## config.mk

```make
export PLATFORM = asap7
export DESIGN_NAME = fetch_unit
export DESIGN_NICKNAME = d
export VERILOG_FILES = /design/src/rtl/cpu_pkg.sv /design/src/rtl/pc_reg.sv /design/src/rtl/fetch_unit.sv
export SDC_FILE = /design/constraint.sdc
export NUM_CORES = 1
export LEC_CHECK = 0
export BUFFER_PORTS_ARGS = -buffer_cell BUFx2_ASAP7_75t_R
export CAP_MARGIN = 20
export CORE_UTILIZATION = 49
export CORNER = WC
export DETAILED_ROUTE_END_ITERATION = 8
export PLACE_DENSITY = 0.79
export SETUP_SLACK_MARGIN = 50.0
export SLEW_MARGIN = 20
export SYNTH_ARGS = -nofsm -noshare
export SYNTH_HDL_FRONTEND = slang
export SYNTH_SLANG_ARGS = --single-unit
```

## constraint.sdc

```tcl
# times in ps, capacitances in fF
create_clock -name clk -period 1140 [get_ports clk]
set_input_delay 228 -clock clk [delete_from_list [all_inputs] [get_ports clk]]
set_output_delay 228 -clock clk [all_outputs]
set_load 5 [all_outputs]
```

## src/rtl/cpu_pkg.sv

```systemverilog
// Shared definitions for the stack CPU: fetch FSM state encoding,
// default reset PC and instruction-memory sizing.
package cpu_pkg;

    typedef enum logic [1:0] {
        FS_RUN    = 2'd0,
        FS_HALTED = 2'd1,
        FS_FAULT  = 2'd2
    } fetch_state_t;

    localparam int unsigned CPU_ABITS    = 32;
    localparam int unsigned CPU_RESET_PC = 0;

    // Instruction memory holds a quarter of the address space, in words.
    localparam longint unsigned IMEM_WORDS = 64'd1 << (CPU_ABITS - 2);

    // Instruction-memory word count for an arbitrary address width.
    function automatic longint unsigned imem_words(input int unsigned abits);
        return 64'd1 << (abits - 2);
    endfunction

endpackage

```

## src/rtl/pc_reg.sv

```systemverilog
// Program counter register with load (redirect), increment and hold.
// Load takes priority over increment; with neither asserted the PC holds.
module pc_reg
    import cpu_pkg::*;
#(
    parameter int unsigned ABITS    = CPU_ABITS,
    parameter int unsigned RESET_PC = CPU_RESET_PC
) (
    input  logic             clk,
    input  logic             rst,
    input  logic             load,
    input  logic [ABITS-1:0] load_pc,
    input  logic             inc,
    output logic [ABITS-1:0] pc
);

    logic [ABITS-1:0] pc_q;
    logic [ABITS-1:0] pc_d;

    // Next-PC selection: redirect target, sequential increment, or hold.
    always_comb begin
        pc_d = pc_q;
        if (load) begin
            pc_d = load_pc;
        end else if (inc) begin
            pc_d = pc_q + {{(ABITS-1){1'b0}}, 1'b1};
        end
    end

    // PC register; reset returns to the configured boot address.
    always_ff @(posedge clk or posedge rst) begin
        if (rst) begin
            pc_q <= ABITS'(RESET_PC);
        end else begin
            pc_q <= pc_d;
        end
    end

    assign pc = pc_q;

endmodule

```

## src/rtl/fetch_unit.sv

```systemverilog
// Instruction-fetch stage: drives the combinational-read instruction memory,
// captures each word into a one-entry instruction register offered to the
// decoder over valid/ready, and handles redirect, halt and PC range fault.
module fetch_unit
    import cpu_pkg::*;
#(
    parameter int unsigned ABITS    = CPU_ABITS,
    parameter int unsigned DBITS    = 32,
    parameter int unsigned RESET_PC = CPU_RESET_PC
) (
    input  logic             clk,
    input  logic             rst,
    output logic             imem_en,
    output logic [ABITS-1:0] imem_addr,
    input  logic [DBITS-1:0] imem_data,
    input  logic             dec_ready,
    input  logic             redirect_valid,
    input  logic [ABITS-1:0] redirect_pc,
    input  logic             halt_req,
    output logic [DBITS-1:0] instr,
    output logic [ABITS-1:0] instr_pc,
    output logic             instr_valid,
    output logic             halted,
    output logic             fault,
    output logic [31:0]      fetch_count
);

    fetch_state_t     state_q, state_d;
    logic [DBITS-1:0] instr_q, instr_d;
    logic [ABITS-1:0] instr_pc_q, instr_pc_d;
    logic             instr_valid_q, instr_valid_d;
    logic [31:0]      fetch_count_q, fetch_count_d;

    logic [ABITS-1:0] pc;
    logic             pc_load;
    logic             pc_inc;

    logic is_run;
    logic take;
    logic slot_free;
    logic in_range;
    logic fetch;

    pc_reg #(
        .ABITS    (ABITS),
        .RESET_PC (RESET_PC)
    ) u_pc_reg (
        .clk     (clk),
        .rst     (rst),
        .load    (pc_load),
        .load_pc (redirect_pc),
        .inc     (pc_inc),
        .pc      (pc)
    );

    // The memory spans 2^(ABITS-2) words, so a PC is in range exactly when
    // its top two bits are clear.
    assign in_range  = (pc[ABITS-1 -: 2] == 2'b00);
    assign is_run    = (state_q == FS_RUN);
    assign take      = instr_valid_q & dec_ready;
    assign slot_free = ~instr_valid_q | dec_ready;
    assign fetch     = is_run & slot_free & ~redirect_valid & ~halt_req & in_range;

    // Reset gates the enable combinationally so it drops without a clock.
    assign imem_en   = fetch & ~rst;
    assign imem_addr = pc;

    // Next-state and datapath control; halt beats redirect beats fetch,
    // and a fault is only raised once the instruction slot has drained.
    always_comb begin
        state_d       = state_q;
        instr_d       = instr_q;
        instr_pc_d    = instr_pc_q;
        instr_valid_d = instr_valid_q;
        fetch_count_d = fetch_count_q;
        pc_load       = 1'b0;
        pc_inc        = 1'b0;
        if (is_run) begin
            if (halt_req) begin
                state_d       = FS_HALTED;
                instr_valid_d = 1'b0;
            end else if (redirect_valid) begin
                pc_load       = 1'b1;
                instr_valid_d = 1'b0;
            end else if (fetch) begin
                instr_d       = imem_data;
                instr_pc_d    = pc;
                instr_valid_d = 1'b1;
                pc_inc        = 1'b1;
                fetch_count_d = fetch_count_q + 32'd1;
            end else if (slot_free && !in_range) begin
                state_d       = FS_FAULT;
                instr_valid_d = 1'b0;
            end else if (take) begin
                instr_valid_d = 1'b0;
            end
        end
    end

    // State, instruction register and fetch counter.
    always_ff @(posedge clk or posedge rst) begin
        if (rst) begin
            state_q       <= FS_RUN;
            instr_q       <= '0;
            instr_pc_q    <= '0;
            instr_valid_q <= 1'b0;
            fetch_count_q <= '0;
        end else begin
            state_q       <= state_d;
            instr_q       <= instr_d;
            instr_pc_q    <= instr_pc_d;
            instr_valid_q <= instr_valid_d;
            fetch_count_q <= fetch_count_d;
        end
    end

    assign instr       = instr_q;
    assign instr_pc    = instr_pc_q;
    assign instr_valid = instr_valid_q;
    assign halted      = (state_q == FS_HALTED);
    assign fault       = (state_q == FS_FAULT);
    assign fetch_count = fetch_count_q;

endmodule
```

==> run metrics, run 1 <==
status completed; Slowest cell on crit path DFFASRHQNx1; DR iter-0 viols 184; routed wire length per instance 1.928 µm; R2R Setup Slk around 500 ps; total power 0.1898 mW; TritonCTS clock tree built; # rows ~50; internal power approximately 0.13 mW; initial core utilization 50.25%; Die X 16.05 µm; # clock sinks 131; Post-CTS Resized 0; final setup vio count 0; share of cells above drive strength 1 39.60%; most frequent cells in the layout BUFx2, INVx1, DFFASRHQNx1, TIEHIx1, OA21x2; Post-Syn Area 96.77 µm²; Psw 0.05685 mW; sequential area share after synthesis 51.32%; Power Density 1533 nW/µm²; crit share post-route between 60% and 70%; flops & latches, synth 131; Non-Filler Instances 1107; largest net degree at the start of global routing around 120; number of routed nets with antenna violations 0; first-pass GRT wire length 3369 µm; Fmax roughly 1.4 GHz; max-slew violations 0; most common cell after layout, fill and taps aside BUFx2; setup_tns 0 ps; RSZ-0062 raised after global routing no; CP endpoint kind primary output; Max Cap Violations 0; worst r2r src u_pc_reg.pc[30]; Max VDD drop about 0.85 mV; Nets 1061; Worst path top cell family by delay flip-flops; Area Growth Syn to Fin 27.92%; final WL 2134 µm; Setup Fix Bufs, Post-CTS 0; core box area 192.6 µm²; ys async rst share 100.0%; Cells after Synth approximately 670; total iterations of the first detailed-routing run 3; final hold violation count 0; PortBufs 200; crit-path cells OA211x2 -> AND4x1 -> AND2x2 -> BUFx2; Worst Hold Class reg -> reg; Clock Latency Late Sink around 120 ps; gr ovfl total 0; clock skew 8.492 ps; Flop pwr share 36.6%; DP HPWL 1564 µm; via count 7238; CP startpoint u_pc_reg.pc[30]; clk slew on worst S/H paths 24 ps; Inserted Clock Buffers 17; cts hold-fix bufs 0; crit path launch type flop; Req. time, crit path 912 ps; Syn Area/Cell 0.1453 µm²; Leakage 1462 nW; Switching Share between 20 and 30%; critical path's largest stage delay 127 ps; fin crit period 711.5 ps; Cell variety after synth 33; worst-margin pin slew approximately 250 ps; chip height 16.05 µm; H-Tree Level Count 4; crit path max fanout 7; Placer Congestion 0.5617; relative slew slack about 23%; Clk pwr share 55.4%; vias in the first global route 6595; Total Routing Usage GR 10.04%; critical path arrival 484 ps; YS warnings 1; WHS 84.52 ps; die area 257.7 µm²; Most used DFF post-synth DFFASRHQNx1; CP Buf/Inv Count 1; Remaining DRCs 0; # placed instances between 1000 and 1500; HP Start instr_pc[1]; Via density 6.538; clk buf depth 2; Inserted Diodes 0; root buf cell BUFx4; WS Path Type reg -> out; I/O pins 201; Combinational Power Share ~8.0%
[power groups by stage]
stage | clock, mW | sequential [mW] | combinational, mW
2_1_floorplan | 0 | 0.0709 | 0.00943
3_3_place_gp | 0 | 0.0710 | 0.0151
3_5_place_dp | 0 | 0.0710 | 0.0151
4_1_cts | 0.107 | 0.0694 | 0.0152
5_1_grt | 0.110 | 0.0695 | 0.0161
6_report | 0.105 | 0.0694 | 0.0152
[path summary, 6_finish.rpt]
path,end,cells past startpoint
setup / recovery,imem_en,4
hold / removal,instr_pc[1],1
setup reg to reg,u_pc_reg.pc[10],8
hold reg to reg,instr_pc[1],1
max in group asynchronous,u_pc_reg.pc[3],3
min in group asynchronous,fetch_count[16],2
[logic make-up (layout without fill, tap and decap cells)]
family / Yosys count / count (layout) / synth area share, %
AOI/OAI and AO/OA: 141 / 141 / 15.64
DFF: 131 / 131 / 51.32
buffers and inverters: 167 / 376 / 8.829
and+or+nand+nor: 196 / 196 / 19.07
other: 1 / 131 / 0.04520
xor gates and xnor gates: 30 / 30 / 5.093
[cells in the mapped netlist (all sizes together), types with 4 or more instances]
| master | count | area share (%) |
|---|---|---|
| AND2 | 22 | 2.0 |
| AND3 | 6 | 0.54 |
| AND4 | 6 | 0.63 |
| AO21 | 38 | 3.4 |
| AO22 | 5 | 0.68 |
| AO221 | 11 | 1.7 |
| AO32 | 10 | 1.2 |
| AOI21 | 16 | 1.9 |
| BUF | 31 | 2.7 |
| DFFASRHQN | 131 | 51 |
| INV | 136 | 6.1 |
| NAND2 | 19 | 1.7 |
| NOR2 | 23 | 2.1 |
| OA21 | 49 | 5.2 |
| OA211 | 6 | 0.72 |
| OAI21 | 4 | 0.48 |
| OR2 | 46 | 4.2 |
| OR3 | 31 | 2.8 |
| OR4 | 23 | 2.5 |
| OR5 | 14 | 1.8 |
| XNOR2 | 30 | 5.1 |
[worst register-to-register path: stages, from the launching register on]
cell	delay, ps
DFFASRHQNx1	122
OA211x2	53
AND4x1	87
BUFx6f	70
BUFx16f	58
BUFx16f	57
AND2x2	61
AND5x1	62
AO221x1	31
[layer usage]
| metal | vias up | GRT usage (%) | routed length (µm) |
|---|---|---|---|
| M1 | 2699 | - | - |
| M2 | 3907 | 24.43 | 817 |
| M3 | 518 | 18.57 | 986 |
| M4 | 114 | 3.886 | 244 |
| M5 | 0 | 2.794 | 85 |
| M6 | 0 | 0 | 0 |
| M7 | - | 0 | 0 |
[cell type report]
cell class | instances | area (µm²)
Fill cell | 1078 | 68.80
Sequential cell | 131 | 49.66
Multi-Input combinational cell | 367 | 38.52
Timing Repair Buffer | 208 | 15.91
Inverter | 136 | 6.007
Tie cell | 131 | 5.730
Clock buffer | 19 | 3.747
Tap cell | 102 | 2.974
Clock inverter | 13 | 1.239
[metrics by stage]
| stage | setup WS, ps | utilization [%] | cell area, µm² |
|---|---|---|---|
| 6_report | 428.5 | 64.27 | 123.8 |
| 5_1_grt | 409.6 | 64.27 | 123.8 |
| 4_1_cts | 421.1 | 63.94 | 123.1 |
| 3_5_place_dp | 427.1 | 61.35 | 118.2 |
| 3_3_place_gp | 426.3 | 61.23 | 117.9 |
| 2_1_floorplan | 268.5 | - | 102.5 |
Note: power is estimated with default switching activity, not from simulation.
==> inputs of run 2 (changes only) <==
ABC_AREA = 1   (was unset)
CORE_UTILIZATION = 52   (was 49)
PLACE_DENSITY = 0.78   (was 0.79)
clock period = 708 ps   (was 1140 ps; I/O delays follow)
==> run metrics, run 2 <==
crit-path cells NAND2x2 -> NOR2x2 -> NAND2x2 -> NOR2x1 -> BUFx2; Via density 6.462 (-1.2%); flops & latches, synth 131 (unchanged); fin crit period 581.1 ps; first-pass GRT wire length 3929 µm (+17%); Total Routing Usage GR 10.79% (+0.75 points); routed wire length per instance 1.894 µm (-1.8%); # clock sinks 131 (unchanged); Max Cap Violations 0 (unchanged); fill count 1183 (+9.7%); Placer Congestion 0.5664 (+0.84%); max-slew violations 0 (unchanged); Finished Core Util 65.20% (+0.92 points); I/O pins 201 (unchanged); CP endpoint kind primary output; Syn Area/Cell 0.1336 µm² (-8.0%); total power 0.4926 mW (+160%); Worst path top cell family by delay simple AND/OR/NAND/NOR gates; # placed instances 1257 (+17%); Clock Latency Late Sink 123 ps (about the same); dpl ws 161.4 ps (-265.7 ps); most frequent cells in the layout BUFx2, INVx1, NOR2x1; TritonCTS clock tree built; cts hold-fix bufs 0 (unchanged); final setup vio count 0 (unchanged); largest net degree at the start of global routing 83 (-28%); crit share post-route between 80% and 90%; initial core utilization 52.73% (+2.5 points); final worst slack 126.9 ps (-301.6 ps); H-Tree Level Count 4 (unchanged); ys async rst share 100.0% (unchanged); DR iter-0 viols 233 (+27%); Remaining DRCs 0 (unchanged); Setup Fix Bufs, Post-CTS 0 (unchanged); core box area 213.4 µm² (+11%); WHS 44.35 ps (-40.17 ps); number of routed nets with antenna violations 0 (unchanged); chip height 16.71 µm (+4.1%); Inserted Clock Buffers 17 (unchanged); # rows 54 (+5.9%); critical path's largest stage delay 126 ps (about the same); WS Path Type reg -> out; M2 WL 865 µm (+5.9%); gr ovfl total 0 (unchanged); final WL 2441 µm (+14%); Power Density 3541 nW/µm² (+130%); die area 279.2 µm² (+8.4%); Yosys top cell by area DFFASRHQNx1; most frequent CP cell NAND2x2; Area Growth Syn to Fin 23.64%; Post-Syn Area 112.5 µm² (+16%); most instantiated cells after synthesis INVx1, NOR2x1, DFFASRHQNx1; clk slew on worst S/H paths 23 ps (about the same); Worst Hold Class in -> reg; relative slew slack 29.27% (+6.2 points); crit path launch type flop; Non-Filler Instances 1289 (+16%); YS warnings 1 (unchanged); Req. time, crit path 566 ps (-346 ps); critical path arrival 440 ps (-44 ps); most common cell after layout, fill and taps aside BUFx2; final hold violation count 0 (unchanged); synth top area cells DFFASRHQNx1, NOR2x1, NAND2x1; post-route cell area 139.1 µm² (+12%); total iterations of the first detailed-routing run 4 (+1); RSZ-0062 raised after global routing no; Fmax 1.721 GHz; Cells after Synth 842 (+26%); DP HPWL 1872 µm (+20%); Slowest cell on crit path DFFASRHQNx1; vias in the first global route 7807 (+18%); crit path max fanout 5 (-2); worst-margin pin slew 226.3 ps (-19.74 ps); Nets 1237 (+17%); clk buf depth 2 (unchanged); Inserted Diodes 0 (unchanged); Cell variety after synth 31 (-6.1%); Leakage 1400 nW (-4.2%); Die X 16.71 µm (+4.1%); clock skew 8.936 ps (+0.4444 ps); share of cells above drive strength 1 26.76% (-13 points); status completed; Post-CTS Resized 0 (unchanged); CP Buf/Inv Count 1 (unchanged); Most used DFF post-synth DFFASRHQNx1; placed inst area 134.2 µm² (+14%); sequential area share after synthesis 44.14% (-7.2 points); M4 wire len 289 µm (+18%); area share of the largest cell type after synthesis 44.14% (-7.2 points); root buf cell BUFx4; M3 WL post-DR 1198 µm (+22%); most common cell in the netlist INVx1; via count 8330 (+15%); setup_tns 0 ps (unchanged); Max VDD drop 1.276 mV (+50%); PortBufs 200 (unchanged)
==> run 2: changes by cell type after synthesis, sizes merged, moves of 20 or more <==
cell,delta
AO21,+40
OAI21,+35
OA21,-39
NAND2,+75
XOR2,+32
INV,+20
OR4,-23
OR3,-26
OR2,-43
AND3,+35
XNOR2,-29
NOR2,+120
==> run 2: area by class of cell <==
class / instances / area (µm²) / share of cell area, %
clock inverter: 11 / 0.9477 / 0.6813
multi-input combinational: 523 / 53.41 / 38.39
tap: 108 / 3.149 / 2.264
inverter: 156 / 6.955 / 4.999
tie: 131 / 5.730 / 4.119
sequential: 131 / 49.66 / 35.70
clock buffer: 21 / 3.966 / 2.851
timing repair buffer: 208 / 15.29 / 10.99
==> run 2: final timing paths <==
| kind | to | cells after the start | startpoint | slack (ps) |
|---|---|---|---|---|
| max | imem_en | 5 | state_q[1] | 127 |
| min | u_pc_reg.pc[5] | 3 | redirect_pc[5] | 44 |
| max reg2reg | u_pc_reg.pc[16] | 6 | u_pc_reg.pc[0] | 186 |
| min reg2reg | instr_pc[25] | 1 | instr_pc[25] | 88 |
| max in group asynchronous | instr[12] | 3 | rst | 437 |
| min in group asynchronous | instr_pc[15] | 2 | rst | 85 |
==> run 2: kinds of logic after synthesis <==
family | Yosys count | share of synthesized area [%]
simple gates | 331 | 27.91
buf+inv | 187 | 8.358
compound gates | 159 | 14.85
flops | 131 | 44.14
xor+xnor | 33 | 4.704
other cells | 1 | 0.03888
==> run 2: power breakdown <==
group,leakage [nW],switching [mW],total [mW],internal [mW]
logic,1020,0.0957,0.148,0.0517
clock network,95.6,0.0721,0.168,0.0959
registers,285,0.0213,0.176,0.155
total,1400,0.189,0.493,0.302
==> run 2: worst min-delay path: cells and delay by family <==
kind | cells | cell delay [ps]
buffers and inverters | 1 | 24
AOI/OAI and AO/OA | 1 | 14
and+or+nand+nor | 1 | 12
==> run 2: routing by layer <==
layer	global-route usage (%)	part of all wire [%]	up-vias
M1	-	-	3132
M2	24.48	35	4494
M3	21.80	49	583
M4	3.630	12	121
M5	3.023	3.6	0
M6	0	0	0
M7	0	0	-
==> inputs of run 3 (changes only) <==
clock period = 565 ps   (was 708 ps; I/O delays follow)
==> run metrics, run 3 (synthesized netlist as in run 2, its figures left out) <==
setup_tns 0 ps (unchanged); Die X 16.71 µm (unchanged); Inserted Clock Buffers 17 (unchanged); Multi-input gate area 53.65 µm² (+0.46%); H-Tree Level Count 4 (unchanged); Worst Hold Class in -> reg; core box area 213.4 µm² (unchanged); crit path max fanout 11 (+6); routed wire length per instance 1.868 µm (-1.3%); initial core utilization 52.73% (unchanged); die area 279.2 µm² (unchanged); RSZ-0062 raised after global routing yes; chip height 16.71 µm (unchanged); I/O pins 201 (unchanged); clk slew on worst S/H paths 22 ps (about the same); Placer Congestion 0.5554 (-1.9%); global routing M2 resource utilization 23.92% (-0.56 points); CP endpoint kind flop; most frequent cells in the layout BUFx2, INVx1, NOR2x1; most common cell after layout, fill and taps aside BUFx2; worst hold path depth 3 (unchanged); fill count 1191 (+0.68%); final setup vio count 0 (unchanged); Max VDD drop 1.797 mV (+41%); # clock sinks 131 (unchanged); crit path launch type flop; share of cells above drive strength 1 27.50% (+0.75 points); Nets 1246 (+0.73%); M4 usage 3.392% (-0.24 points); total iterations of the first detailed-routing run 3 (-1); root buf cell BUFx4; final worst slack 59.80 ps (-67.10 ps); Leakage 1426 nW (+1.8%); number of routed nets with antenna violations 0 (unchanged); Register Area 49.66 µm² (unchanged); DR iter-0 viols 206 (-12%); worst-margin pin slew 226.3 ps (-0.01109 ps); Max Cap Violations 0 (unchanged); total power 0.6256 mW (+27%); status completed; dpl ws 52.38 ps (-109.0 ps); GR peak layer M2; via count 8278 (-0.62%); Remaining DRCs 0 (unchanged); M3 Resource Use GR 21.38% (-0.42 points); # rows 54 (unchanged); clock skew 9.203 ps (+0.2665 ps); TritonCTS clock tree built; Worst Reg-to-Reg Cells 6 (unchanged); max-slew violations 0 (unchanged); Finished Core Util 65.75% (+0.55 points); final hold violation count 0 (unchanged); PortBufs 200 (unchanged); crit share post-route 89.42%; fin crit period 505.2 ps; critical path arrival 589 ps (+150 ps); Inserted Diodes 0 (unchanged); Via density 6.382 (-1.2%); Area Growth Syn to Fin 24.69%; Clock Latency Late Sink 124 ps (about the same); Non-Filler Instances 1297 (+0.62%); gr ovfl total 0 (unchanged); first-pass GRT wire length 3841 µm (-2.2%); # placed instances 1259 (+0.16%); clk buf depth 2 (unchanged); WS Path Type reg -> reg; final WL 2423 µm (-0.74%); Total Routing Usage GR 10.59% (-0.21 points); Fmax 1.979 GHz; Req. time, crit path 649 ps (+82 ps); DP HPWL 1856 µm (-0.82%); largest net degree at the start of global routing 72 (-13%); relative slew slack 29.27% (about the same); Power Density 4459 nW/µm² (+26%); vias in the first global route 7781 (-0.33%)
==> run 3: changes by cell type in the layout (fill, tap and decap cells not counted), sizes merged <==
cell and delta:
BUF +13, INV -5
==> run 3: final timing paths <==
| check | to | start | slack (ps) |
|---|---|---|---|
| max | u_pc_reg.pc[15] | u_pc_reg.pc[0] | 60 |
| min | u_pc_reg.pc[9] | redirect_pc[9] | 18 |
| max reg2reg | u_pc_reg.pc[15] | u_pc_reg.pc[0] | 60 |
| min reg2reg | instr_pc[25] | instr_pc[25] | 86 |
| max in group asynchronous | instr[1] | rst | 341 |
| min in group asynchronous | u_pc_reg.pc[24] | rst | 56 |
==> run 3: area by class of cell <==
type / instances / share of cell area (%)
Multi-Input combinational cell: 523 / 38.25
Sequential cell: 131 / 35.40
Timing Repair Buffer: 217 / 11.45
Inverter: 156 / 4.957
Tie cell: 131 / 4.084
Clock buffer: 25 / 3.263
Tap cell: 108 / 2.245
Clock inverter: 6 / 0.3534
==> run 3: metal layers <==
layer  vias up  wire (µm)
M7           -          0
M6           0          0
M5           0         99
M4         124        251
M3         500       1186
M2        4507        885
M1        3147          -
==> run 3: timing repair <==
item | CTS | global route
hold buffers | 0 | 0
pin swaps | 1 | 3
endpoints found under the hold margin | 0 | 0
endpoints found under the setup margin | 1 | 15
gates resized for setup | 0 | 3
setup buffers | 3 | 4
==> run 3: metrics by stage <==
step,area (µm²),hold WS (ps)
CTS,139.8,15.17
finish,140.3,18.23
global route,140.3,10.17
detailed placement,134.5,85.52
floorplan,118.3,81.39
global placement,134.5,86.19
==> run 3: worst max-delay path, stage by stage (launching register included) <==
cell         delay, ps
DFFASRHQNx1        123
NOR2x2              47
NAND2x2             38
NOR2x1              91
NAND3x1             88
XOR2x2              58
OAI21x1             17
==> run 3: power breakdown <==
group | switching, mW | internal [mW]
registers | 0.0263 | 0.194
logic | 0.120 | 0.0654
clock network | 0.0855 | 0.133
total | 0.232 | 0.392
